`src/rtl/softplus_sq_arbiter.sv`:
```
// Round-robin arbiter sharing one softplus_squared unit across NUM_REQ requesters,
// behind a 2-stage valid/ready pipeline. Optional busy counter: SOFTPLUS_SQ_ARB_PERF_EN.
module softplus_sq_arbiter #(
  parameter int NUM_REQ = 2,
  parameter int ID_W    = 1
) (
  input  logic                   clk,
  input  logic                   rst_n,
  input  logic [NUM_REQ-1:0]     req_valid,
  input  logic [16*NUM_REQ-1:0]  req_data,
  output logic [NUM_REQ-1:0]     req_ready,
  output logic                   res_valid,
  output logic [15:0]            res_data,
  output logic [ID_W-1:0]        res_id,
  input  logic                   res_ready,
  output logic [31:0]            busy_cnt
);

  // Q8.8 piecewise-linear fit of softplus(x)^2: result = (grad*x >>> 8) + offset, wrapping.
  function automatic logic [15:0] softplus_sq(input logic signed [15:0] x);
    logic signed [15:0] grad;
    logic        [15:0] off;
    logic signed [31:0] prod;
    if (x < -16'sd1024) begin
      grad = 16'sd0;
      off  = 16'h0000;
    end else if (x < 16'sd0) begin
      grad = 16'sd30;
      off  = 16'h007B;
    end else if (x < 16'sd512) begin
      grad = 16'sd516;
      off  = 16'h007B;
    end else begin
      grad = 16'sd1024;
      off  = 16'hFC85;
    end
    prod = 32'(grad) * 32'(x);
    return 16'(prod >>> 8) + off;
  endfunction

  logic [15:0]         op_q, op_d, op_sel;
  logic [ID_W-1:0]     id_q, id_d, gnt_idx;
  logic                s1_valid_q, s1_valid_d;
  logic [15:0]         res_data_q, res_data_d;
  logic [ID_W-1:0]     res_id_q, res_id_d;
  logic                res_valid_q, res_valid_d;
  logic [ID_W-1:0]     rr_ptr_q, rr_ptr_d;
  logic [NUM_REQ-1:0]  grant;
  logic                s1_adv, s2_load, accept;
  int                  idx;

  assign s1_adv  = !s1_valid_q || !res_valid_q || res_ready;
  assign s2_load = s1_valid_q && (!res_valid_q || res_ready);
  assign accept  = |grant;

  always_comb begin
    grant   = '0;
    gnt_idx = '0;
    op_sel  = '0;
    idx     = 0;
    for (int k = 0; k < NUM_REQ; k++) begin
      idx = int'(rr_ptr_q) + k;
      if (idx >= NUM_REQ) idx = idx - NUM_REQ;
      if (s1_adv && (grant == '0) && req_valid[idx]) begin
        grant[idx] = 1'b1;
        gnt_idx    = ID_W'(idx);
        op_sel     = req_data[16*idx +: 16];
      end
    end
  end

  // Reset gating lives only on the output so rst_n never feeds a flop's D input.
  assign req_ready = grant & {NUM_REQ{rst_n}};

  always_comb begin
    op_d        = op_q;
    id_d        = id_q;
    s1_valid_d  = s1_valid_q;
    res_data_d  = res_data_q;
    res_id_d    = res_id_q;
    res_valid_d = res_valid_q;
    rr_ptr_d    = rr_ptr_q;
    if (s2_load) begin
      res_data_d  = softplus_sq(op_q);
      res_id_d    = id_q;
      res_valid_d = 1'b1;
      s1_valid_d  = 1'b0;
    end else if (res_ready) begin
      res_valid_d = 1'b0;
    end
    if (accept) begin
      op_d       = op_sel;
      id_d       = gnt_idx;
      s1_valid_d = 1'b1;
      rr_ptr_d   = (int'(gnt_idx) == NUM_REQ - 1) ? '0 : gnt_idx + ID_W'(1);
    end
  end

  always_ff @(posedge clk or negedge rst_n) begin
    if (!rst_n) begin
      op_q        <= '0;
      id_q        <= '0;
      s1_valid_q  <= 1'b0;
      res_data_q  <= '0;
      res_id_q    <= '0;
      res_valid_q <= 1'b0;
      rr_ptr_q    <= '0;
    end else begin
      op_q        <= op_d;
      id_q        <= id_d;
      s1_valid_q  <= s1_valid_d;
      res_data_q  <= res_data_d;
      res_id_q    <= res_id_d;
      res_valid_q <= res_valid_d;
      rr_ptr_q    <= rr_ptr_d;
    end
  end

  assign res_valid = res_valid_q;
  assign res_data  = res_data_q;
  assign res_id    = res_id_q;

`ifdef SOFTPLUS_SQ_ARB_PERF_EN
  logic [31:0] busy_cnt_q;
  always_ff @(posedge clk or negedge rst_n) begin
    if (!rst_n)      busy_cnt_q <= '0;
    else if (accept) busy_cnt_q <= busy_cnt_q + 32'd1;
  end
  assign busy_cnt = busy_cnt_q;
`else
  assign busy_cnt = 32'd0;
`endif

endmodule

```
`config.mk`:
```
export PLATFORM = asap7
export DESIGN_NAME = softplus_sq_arbiter
export DESIGN_NICKNAME = d
export VERILOG_FILES = /design/src/rtl/softplus_sq_arbiter.sv
export SDC_FILE = /design/constraint.sdc
export NUM_CORES = 1
export LEC_CHECK = 0
export BUFFER_PORTS_ARGS = -buffer_cell BUFx2_ASAP7_75t_R
export CORE_AREA = 1 1 13.2 13.4
export CORNER = TC
export CTS_CLUSTER_SIZE = 20
export DETAILED_ROUTE_END_ITERATION = 12
export DIE_AREA = 0 0 14.2 14.4
export HOLD_SLACK_MARGIN = 5.0
export PLACE_DENSITY = 0.79
export SKIP_CTS_REPAIR_TIMING = 1
export SLEW_MARGIN = 15
export SYNTH_ARGS = -nofsm -noshare
export SYNTH_HDL_FRONTEND = slang
export SYNTH_SLANG_ARGS = --single-unit
```
`constraint.sdc`:
```
# times in ps, capacitances in fF
create_clock -name clk -period 880 [get_ports clk]
set_clock_uncertainty 5 [all_clocks]
set_input_delay 0 -clock clk [delete_from_list [all_inputs] [get_ports clk]]
set_output_delay 0 -clock clk [all_outputs]
set_load 2 [all_outputs]
```
==> results.sh, run 1 <==
export IMPL_wl_m4_um=167
export IMPL_cts_root_buf="BUFx4"
export IMPL_initial_utilization=0.532
export IMPL_hold_viol_final=0
export IMPL_cp_data_required_time_ps=915
export IMPL_critical_path_class="reg -> reg"
export IMPL_routed_wl_mm=1.73
export IMPL_synth_comb_area_leader="compound AO/OA/AOI/OAI gates"
export IMPL_slowest_delay_ps=72
export IMPL_fmax_mhz=1160
export IMPL_avgSynthCellArea_um2=0.120
export IMPL_use_m3=0.195
export IMPL_synthToLayoutAreaGrowth_pct=18.3
export IMPL_synth_compound_gate_area_share=0.340
export IMPL_wl_m2_um=605
export IMPL_cp_slowest_cell="DFFASRHQNx1"
export IMPL_die_height_um=14.4
export IMPL_crit_arrival_ps=896
export IMPL_gp_congestion=0.574
export IMPL_via_count=6685
export IMPL_async_flop_share=1.00
export IMPL_relSlewSlack=0.470
export IMPL_synth_warnings=1
export IMPL_synth_area_um2=78.6
export IMPL_diodes=0
export IMPL_path_clk_slew_ps=26
export IMPL_tightest_slew_ps=170
export IMPL_crit_top_cell="XNOR2x2"
export IMPL_drive_gt1_frac=0.454
export IMPL_clockBufferDepth=2
export IMPL_cts_tree="done"
export IMPL_synthFlopType="DFFASRHQNx1"
export IMPL_seq_area_frac_synth=0.178
export IMPL_leakage_nw=76.7
export IMPL_p_per_area_nw_per_um2=2920
export IMPL_synth_adder_area_share=0.0121
export IMPL_final_cell_mix="BUFx2, INVx1, AO21x1, OA21x2, BUFx3"
export IMPL_numCtsBuffers=5
export IMPL_core_area_um2=148
export IMPL_power_w=0.000271
export IMPL_drt_wirelength_per_cell_um=1.87
export IMPL_setup_viol=0
export IMPL_reg2reg_setup_slack_ps=19
export IMPL_drv_slew=0
export IMPL_post_dp_hpwl_mm=1.31
export IMPL_cap_violations=0
export IMPL_use_m2=0.215
export IMPL_h_tree_depth=2
export IMPL_rows=45
export IMPL_final_antenna_net_count=0
export IMPL_synth_largest_area_cell="DFFASRHQNx1"
export IMPL_track_usage=0.0937
export IMPL_die_w_um=14.2
export IMPL_grt_max_degree=40
export IMPL_post_route_period_util=0.978
export IMPL_drc=0
export IMPL_grt_pass1_wl_mm=2.59
export IMPL_dr_pass1_iters=4
export IMPL_final_core_util=0.630
export IMPL_via_per_inst=7.23
export IMPL_top_usage_layer="M2"
export IMPL_reg2reg_depth=23
export IMPL_synthSimpleGateAreaFrac=0.282
export IMPL_nets=874
export IMPL_worstSetupEndpointType="flop"
export IMPL_crit_path_start_kind="flop"
export IMPL_period_needed_ps=861
export IMPL_hold_class="in -> async"
export IMPL_drt_iter0_markers=182
export IMPL_syn_inst=653
export IMPL_timing_rr_start="op_q[10]$_DFFE_PN0P_"
export IMPL_setup_slack_ps=19.5
export IMPL_ioPinCount=89
export IMPL_insertion_delay_ps=58
export IMPL_die_area_um2=204
export IMPL_synth_top_cell_area_share=0.178
export IMPL_overflow=0
export IMPL_cp_endpoint="res_data[10]$_DFFE_PN0P_"
export IMPL_worstReg2RegEnd="res_data[10]$_DFFE_PN0P_"
export IMPL_use_m4=0.0259
export IMPL_place_worst_setup_slack_ps=4.77
export IMPL_crit_chain="OR4x2 > BUFx6f > OR3x1 > AO21x2 > NAND2x1 > XNOR2x2 > FAx1 > BUFx3 > INVx1 > OR2x2 > NOR2x1 > XNOR2x2 > OA33x2 > XNOR2x2 > AOI211x1 > OR4x1 > INVx2 > FAx1 > AO32x1 > OA211x2 > OR3x1 > XNOR2x1 > AO21x1"
export IMPL_ir_drop_mv=1.33
export IMPL_synth_seq_cells=37
export IMPL_setup_tns_ps=0
export IMPL_cp_max_fo=10
export IMPL_cts_sinks=37
export IMPL_ys_types=53
export IMPL_status="completed"
export IMPL_critPathLaunch="op_q[10]$_DFFE_PN0P_"
export IMPL_synth_xor_area_share=0.0861
export IMPL_whs_ps=1.03
export IMPL_portBuffers=56
export IMPL_wl_m3_um=919
export IMPL_synthTopCellsByArea="DFFASRHQNx1, OA21x2, XNOR2x2, AO21x1, BUFx2"
export IMPL_grt_pass1_vias=5684
export IMPL_final_common_cell="BUFx2"
-- stage by stage --
step	instance area, um2	instances
global route	93.0	924
global placement	85.0	824
floorplan	81.5	720
CTS	85.8	832
detailed placement	85.0	824
finish	93.0	924
-- how the worst min path moves through the flow --
| stage | startpoint | to | slack, ps | depth (start not counted) |
|---|---|---|---|---|
| finish | rst_n | res_data[7]$_DFFE_PN0P_ | 1 | 3 |
| global route | rst_n | res_data[6]$_DFFE_PN0P_ | 6 | 3 |
| CTS | res_ready | res_valid$_DFFE_PN0P_ | -53 | 2 |
| detailed placement | res_ready | res_valid$_DFFE_PN0P_ | 13 | 2 |
| global placement | res_ready | res_valid$_DFFE_PN0P_ | 12 | 2 |
| floorplan | rst_n | id_q$_DFFE_PN0P_ | -26 | 0 |
-- report_power, final --
part           internal (W)  switching [W]   total, W
Sequential        0.0000593     0.00000958  0.0000688
Combinational     0.0000850      0.0000866   0.000172
Clock             0.0000126      0.0000181  0.0000307
-- routing by layer --
| layer | vias to the layer above | part of all wire |
|---|---|---|
| M1 | 2615 | - |
| M2 | 3620 | 0.35 |
| M3 | 399 | 0.53 |
| M4 | 51 | 0.096 |
| M5 | 0 | 0.023 |
| M6 | 0 | 0 |
| M7 | - | 0 |
-- synthesized netlist by cell type (7+ instances only) --
cell,number
BUFx2,56
INVx1,56
AO21x1,50
OA21x2,49
DFFASRHQNx1,37
AND2x2,36
OR3x1,34
AND3x1,31
NAND2x1,31
XNOR2x2,30
NOR2x1,24
AO221x1,21
OR2x2,19
OAI21x1,18
OR4x1,18
AOI21x1,13
OA211x2,13
XOR2x2,10
AND4x1,9
AOI211x1,9
OA31x2,8
AO31x2,7
NOR3x1,7
-- critical path, delay by kind of cell (launching register included) --
kind | cells | cell delay [ps]
AND/OR/NAND/NOR | 7 | 259
AO/OA/AOI/OAI | 6 | 202
XOR/XNOR | 4 | 135
buffers and inverters | 4 | 93
flip-flops | 1 | 72
adder cells (fa/ha/maj) | 2 | 72
-- sequential cells by signal (all words and copies together), names as in the netlist --
register,cells
res_data,16
res_valid,1
rr_ptr_q,1
op_q,16
res_id,1
s1_valid_q,1
id_q,1
-- layout make-up --
class,instances,area [um2]
multi-input combinational,491,56.8
fill,749,54.6
sequential,37,14.0
timing repair buffer,172,13.2
tie,69,3.02
tap,90,2.62
inverter,57,2.51
clock buffer,6,0.583
clock inverter,2,0.175
-- cell families after synthesis --
group	after synthesis
compound gates	214
buf+inv	123
flops	37
xor+xnor	42
simple gates	230
fa+ha+maj	5
other cells	2
Power figures use the tool's default switching activity.
==> inputs of run 2 (changes only) <==
ABC_CLOCK_PERIOD_IN_PS = 880   (was default)
PLACE_DENSITY = 0.82   (was 0.79)
RECOVER_POWER = 50   (was default)
==> run 2 against run 1 <==
Against the previous run: the run now ends with negative hold slack unresolved; final cell count fell by 0.54%; worst hold slack got worse by 1.4 ps; clock-buffer cell count did not move; largest cell class unchanged.
==> results.sh, run 2 (synthesis gave the netlist of run 1 again) <==
export IMPL_die_height_um=14.4
export IMPL_via_count=6777
export IMPL_period_needed_ps=859
export IMPL_drt_iter0_markers=221
export IMPL_initial_utilization=0.532
export IMPL_worstSetupEndpointType="flop"
export IMPL_hold_viol_final=2
export IMPL_drc=0
export IMPL_grt_pass1_vias=5767
export IMPL_relSlewSlack=0.481
export IMPL_post_dp_hpwl_mm=1.31
export IMPL_crit_top_cell="XNOR2x2"
export IMPL_final_cell_mix="BUFx2, INVx1, OA21x2, AO21x1"
export IMPL_crit_path_start_kind="flop"
export IMPL_gp_congestion=0.560
export IMPL_crit_chain="OR4x2 > BUFx6f > OR3x1 > AO21x2 > NAND2x1 > XNOR2x2 > FAx1 > BUFx3 > INVx1 > OR2x2 > NOR2x2 > XNOR2x2 > OA33x2 > XNOR2x2 > AOI211x1 > OR4x1 > INVx2 > FAx1 > AO32x1 > OA211x2 > OR3x1 > XNOR2x1 > AO21x1"
export IMPL_cts_tree="done"
export IMPL_crit_arrival_ps=895
export IMPL_grt_max_degree=40
export IMPL_insertion_delay_ps=58
export IMPL_whs_ps=-0.418
export IMPL_hold_class="in -> async"
export IMPL_h_tree_depth=2
export IMPL_fmax_mhz=1160
export IMPL_core_area_um2=148
export IMPL_ir_drop_mv=1.01
export IMPL_die_w_um=14.2
export IMPL_ioPinCount=89
export IMPL_cap_violations=0
export IMPL_die_area_um2=204
export IMPL_clockBufferDepth=2
export IMPL_post_route_period_util=0.977
export IMPL_drive_gt1_frac=0.454
export IMPL_track_usage=0.0938
export IMPL_violations="negative hold slack"
export IMPL_synthToLayoutAreaGrowth_pct=18.2
export IMPL_cts_root_buf="BUFx4"
export IMPL_leakage_nw=76.5
export IMPL_critical_path_class="reg -> reg"
export IMPL_nets=869
export IMPL_cts_sinks=37
export IMPL_via_per_inst=7.37
export IMPL_rows=45
export IMPL_fillCellCount=742
export IMPL_stdcell_area_um2=92.9
export IMPL_dr_pass1_iters=5
export IMPL_routed_wl_mm=1.72
export IMPL_final_common_cell="BUFx2"
export IMPL_rsz0062_at_grt="true"
export IMPL_cp_data_required_time_ps=916
export IMPL_status="finished with violations"
export IMPL_final_antenna_net_count=0
export IMPL_grt_pass1_wl_mm=2.61
export IMPL_slowest_delay_ps=78
export IMPL_drv_slew=0
export IMPL_dpl_cell_area_um2=85.0
export IMPL_portBuffers=56
export IMPL_final_core_util=0.629
export IMPL_tightest_slew_ps=166
export IMPL_p_per_area_nw_per_um2=2960
export IMPL_cp_max_fo=10
export IMPL_path_clk_slew_ps=26
export IMPL_drt_wirelength_per_cell_um=1.88
export IMPL_cp_slowest_cell="DFFASRHQNx1"
export IMPL_overflow=0
export IMPL_diodes=0
export IMPL_setup_viol=0
export IMPL_numCtsBuffers=5
==> run 2: layer usage <==
layer | track usage | wire length, um
M3 | 0.196 | 898
M4 | 0.0281 | 187
M7 | 0 | 3
M6 | 0 | 1
M5 | 0.0158 | 43
M2 | 0.214 | 590
==> run 2: path summary, 6_finish.rpt <==
check                                      endpoint  cells past startpoint  slack (ps)                    start
max reg2reg                res_data[10]$_DFFE_PN0P_                     23          21     op_q[10]$_DFFE_PN0P_
max                        res_data[10]$_DFFE_PN0P_                     23          21     op_q[10]$_DFFE_PN0P_
min                         res_data[7]$_DFFE_PN0P_                      3        -0.4                    rst_n
max in group asynchronous       op_q[7]$_DFFE_PN0P_                      3         826                    rst_n
min in group clk               op_q[10]$_DFFE_PN0P_                      5           9             req_data[10]
min reg2reg                 res_data[1]$_DFFE_PN0P_                      1          51  res_data[1]$_DFFE_PN0P_
==> run 2: where the power goes <==
group	switching [W]	leakage (nW)	internal, W
combinational	0.0000864	68.7	0.0000841
sequential	0.00000948	6.63	0.0000592
clock	0.0000189	1.16	0.0000164
==> run 2: cell type report <==
| type | count | area [um2] | area share |
|---|---|---|---|
| clock inverters | 2 | 0.204 | 0.00220 |
| well taps | 90 | 2.62 | 0.0283 |
| multi-input cells | 491 | 57.0 | 0.614 |
| clock buffers | 6 | 0.714 | 0.00769 |
| flip-flops and latches | 37 | 14.0 | 0.151 |
| inverters | 57 | 2.51 | 0.0270 |
| tie cells | 69 | 3.02 | 0.0325 |
| repair buffers | 167 | 12.8 | 0.137 |
==> run 2: through the flow <==
step | hold WS, ps | total power, W | std cells | setup WS (ps) | setup TNS (ps)
6_report | -0.418 | 0.000275 | 919 | 20.6 | 0
5_1_grt | 6.08 | 0.000284 | 919 | -5.33 | -8.95
4_1_cts | -53.6 | 0.000260 | 832 | -6.41 | -13.7
3_5_place_dp | 13.0 | 0.000225 | 824 | -1.95 | -2.88
3_3_place_gp | 12.0 | 0.000223 | 824 | 23.1 | 0
2_1_floorplan | -26.2 | 0.000203 | 720 | 12.4 | 0
==> run 2: critical path: cells and delay by family (launching register included) <==
| kind | cells | cell delay [ps] |
|---|---|---|
| compound gates | 6 | 203 |
| xor+xnor | 4 | 132 |
| fa+ha+maj | 2 | 75 |
| flops | 1 | 78 |
| buf+inv | 4 | 92 |
| simple gates | 7 | 252 |
==> inputs of run 3 (changes only) <==
CORE_AREA = 1 1 15.1 11.8   (was 1 1 13.2 13.4)
DIE_AREA = 0 0 16.1 12.8   (was 0 0 14.2 14.4)
==> run 3 against run 2 <==
Against the previous run: via count down 0.15%; register-to-register slack worse by 2 ps; setup slack worse by 1.8 ps; critical endpoint is now res_data[12]$_DFFE_PN0P_; the run now ends clean.
==> results.sh, run 3 (synthesis gave the netlist of run 1 again) <==
export IMPL_period_needed_ps=861
export IMPL_final_antenna_net_count=0
export IMPL_h_tree_depth=2
export IMPL_drt_iter0_markers=141
export IMPL_portBuffers=56
export IMPL_grt_max_degree=40
export IMPL_drt_wirelength_per_cell_um=1.99
export IMPL_drv_slew=0
export IMPL_relSlewSlack=0.477
export IMPL_nets=864
export IMPL_worstSetupEndpointType="flop"
export IMPL_die_area_um2=206
export IMPL_via_count=6767
export IMPL_drive_gt1_frac=0.444
export IMPL_hold_viol_final=0
export IMPL_post_route_period_util=0.979
export IMPL_cts_root_buf="BUFx4"
export IMPL_wl_m4_um=240
export IMPL_routed_wl_mm=1.80
export IMPL_critical_path_class="reg -> reg"
export IMPL_crit_path_start_kind="flop"
export IMPL_final_cell_mix="BUFx2, INVx1, AO21x1, OA21x2"
export IMPL_grt_pass1_wl_mm=2.71
export IMPL_gp_congestion=0.593
export IMPL_overflow=0
export IMPL_drc=0
export IMPL_numCtsBuffers=5
export IMPL_cts_tree="done"
export IMPL_p_per_area_nw_per_um2=2990
export IMPL_cp_data_required_time_ps=917
export IMPL_worstReg2RegEnd="res_data[12]$_DFFE_PN0P_"
export IMPL_leakage_nw=75.2
export IMPL_diodes=0
export IMPL_ir_drop_mv=1.09
export IMPL_ioPinCount=89
export IMPL_setup_viol=0
export IMPL_crit_arrival_ps=898
export IMPL_grt_pass1_vias=5784
export IMPL_tightest_slew_ps=167
export IMPL_post_dp_hpwl_mm=1.37
export IMPL_hold_class="in -> reg"
export IMPL_rows=39
export IMPL_core_area_um2=148
export IMPL_clockBufferDepth=2
export IMPL_dr_pass1_iters=4
export IMPL_wl_m3_um=862
export IMPL_insertion_delay_ps=58
export IMPL_cts_sinks=37
export IMPL_stdcell_area_um2=91.9
export IMPL_reg2reg_setup_slack_ps=19
export IMPL_status="completed"
export IMPL_initial_utilization=0.532
export IMPL_wl_m2_um=649
export IMPL_final_common_cell="BUFx2"
export IMPL_die_height_um=12.8
export IMPL_cp_max_fo=9
export IMPL_synthToLayoutAreaGrowth_pct=17.0
export IMPL_die_w_um=16.1
export IMPL_cp_endpoint="res_data[12]$_DFFE_PN0P_"
export IMPL_cap_violations=0
export IMPL_track_usage=0.0968
export IMPL_setup_slack_ps=18.8
export IMPL_via_per_inst=7.50
export IMPL_timing_rr_start="op_q[10]$_DFFE_PN0P_"
export IMPL_path_clk_slew_ps=26
export IMPL_fmax_mhz=1160
export IMPL_place_worst_setup_slack_ps=-8.01
export IMPL_reg2reg_depth=23
export IMPL_critPathLaunch="op_q[10]$_DFFE_PN0P_"
export IMPL_dpl_cell_area_um2=84.8
-- run 3: stage by stage --
stage | setup TNS (ps) | hold slack [ps] | cells | utilization | total power (W)
2_1_floorplan | 0 | -26.2 | 720 | - | 0.000203
3_3_place_gp | 0 | 12.3 | 814 | 0.574 | 0.000225
3_5_place_dp | -16.9 | 12.8 | 814 | 0.574 | 0.000227
4_1_cts | -36.5 | -54.0 | 822 | 0.580 | 0.000262
5_1_grt | -2.65 | 6.10 | 902 | 0.622 | 0.000284
6_report | 0 | 7.76 | 902 | 0.622 | 0.000274
-- run 3: worst max-delay path, stage by stage (launching register included) --
cell and delay (ps):
DFFASRHQNx1 65, OR4x1 56, NOR2x1 42, BUFx3 38
AO21x1 22, OA21x2 24, XOR2x2 30, FAx1 68
INVx1 40, AND2x2 32, INVx1 13, AO21x1 29
AND3x1 38, AND3x1 30, OR2x2 28, OA31x2 24
OR4x1 46, INVx2 20, FAx1 36, AO32x1 42
OA21x2 21, OA211x2 37, XOR2x2 35, AO21x1 18
-- run 3: power by group --
part / total (W) / switching (W) / internal, W
Combinational: 0.000171 / 0.0000879 / 0.0000830
Clock: 0.0000355 / 0.0000191 / 0.0000164
Sequential: 0.0000680 / 0.00000881 / 0.0000592
Total: 0.000274 / 0.000116 / 0.000159
-- run 3: area by class of cell --
type / count / area (um2)
clock buffer: 6 / 0.714
sequential: 37 / 14.0
tie: 69 / 3.02
multi-input combinational: 491 / 56.9
fill: 739 / 55.9
clock inverter: 2 / 0.204
inverter: 57 / 2.51
timing repair buffer: 162 / 12.3
tap: 78 / 2.27
-- run 3: routing by layer --
metal  vias to the layer above  track usage  share of wire
M6                           0            0              0
M2                        3611        0.234           0.36
M7                           -            0              0
M5                           0       0.0149          0.024
M3                         499        0.189           0.48
M4                          61       0.0333           0.13
M1                        2596            -              -
-- run 3: worst min-delay path by stage --
stage / start / end / cells after the start
after floorplan: rst_n / id_q$_DFFE_PN0P_ / 0
after global placement: res_ready / res_valid$_DFFE_PN0P_ / 2
after detailed placement: res_ready / res_valid$_DFFE_PN0P_ / 2
after CTS: res_ready / res_valid$_DFFE_PN0P_ / 2
after global routing: req_data[13] / op_q[13]$_DFFE_PN0P_ / 5
final: req_data[13] / op_q[13]$_DFFE_PN0P_ / 5
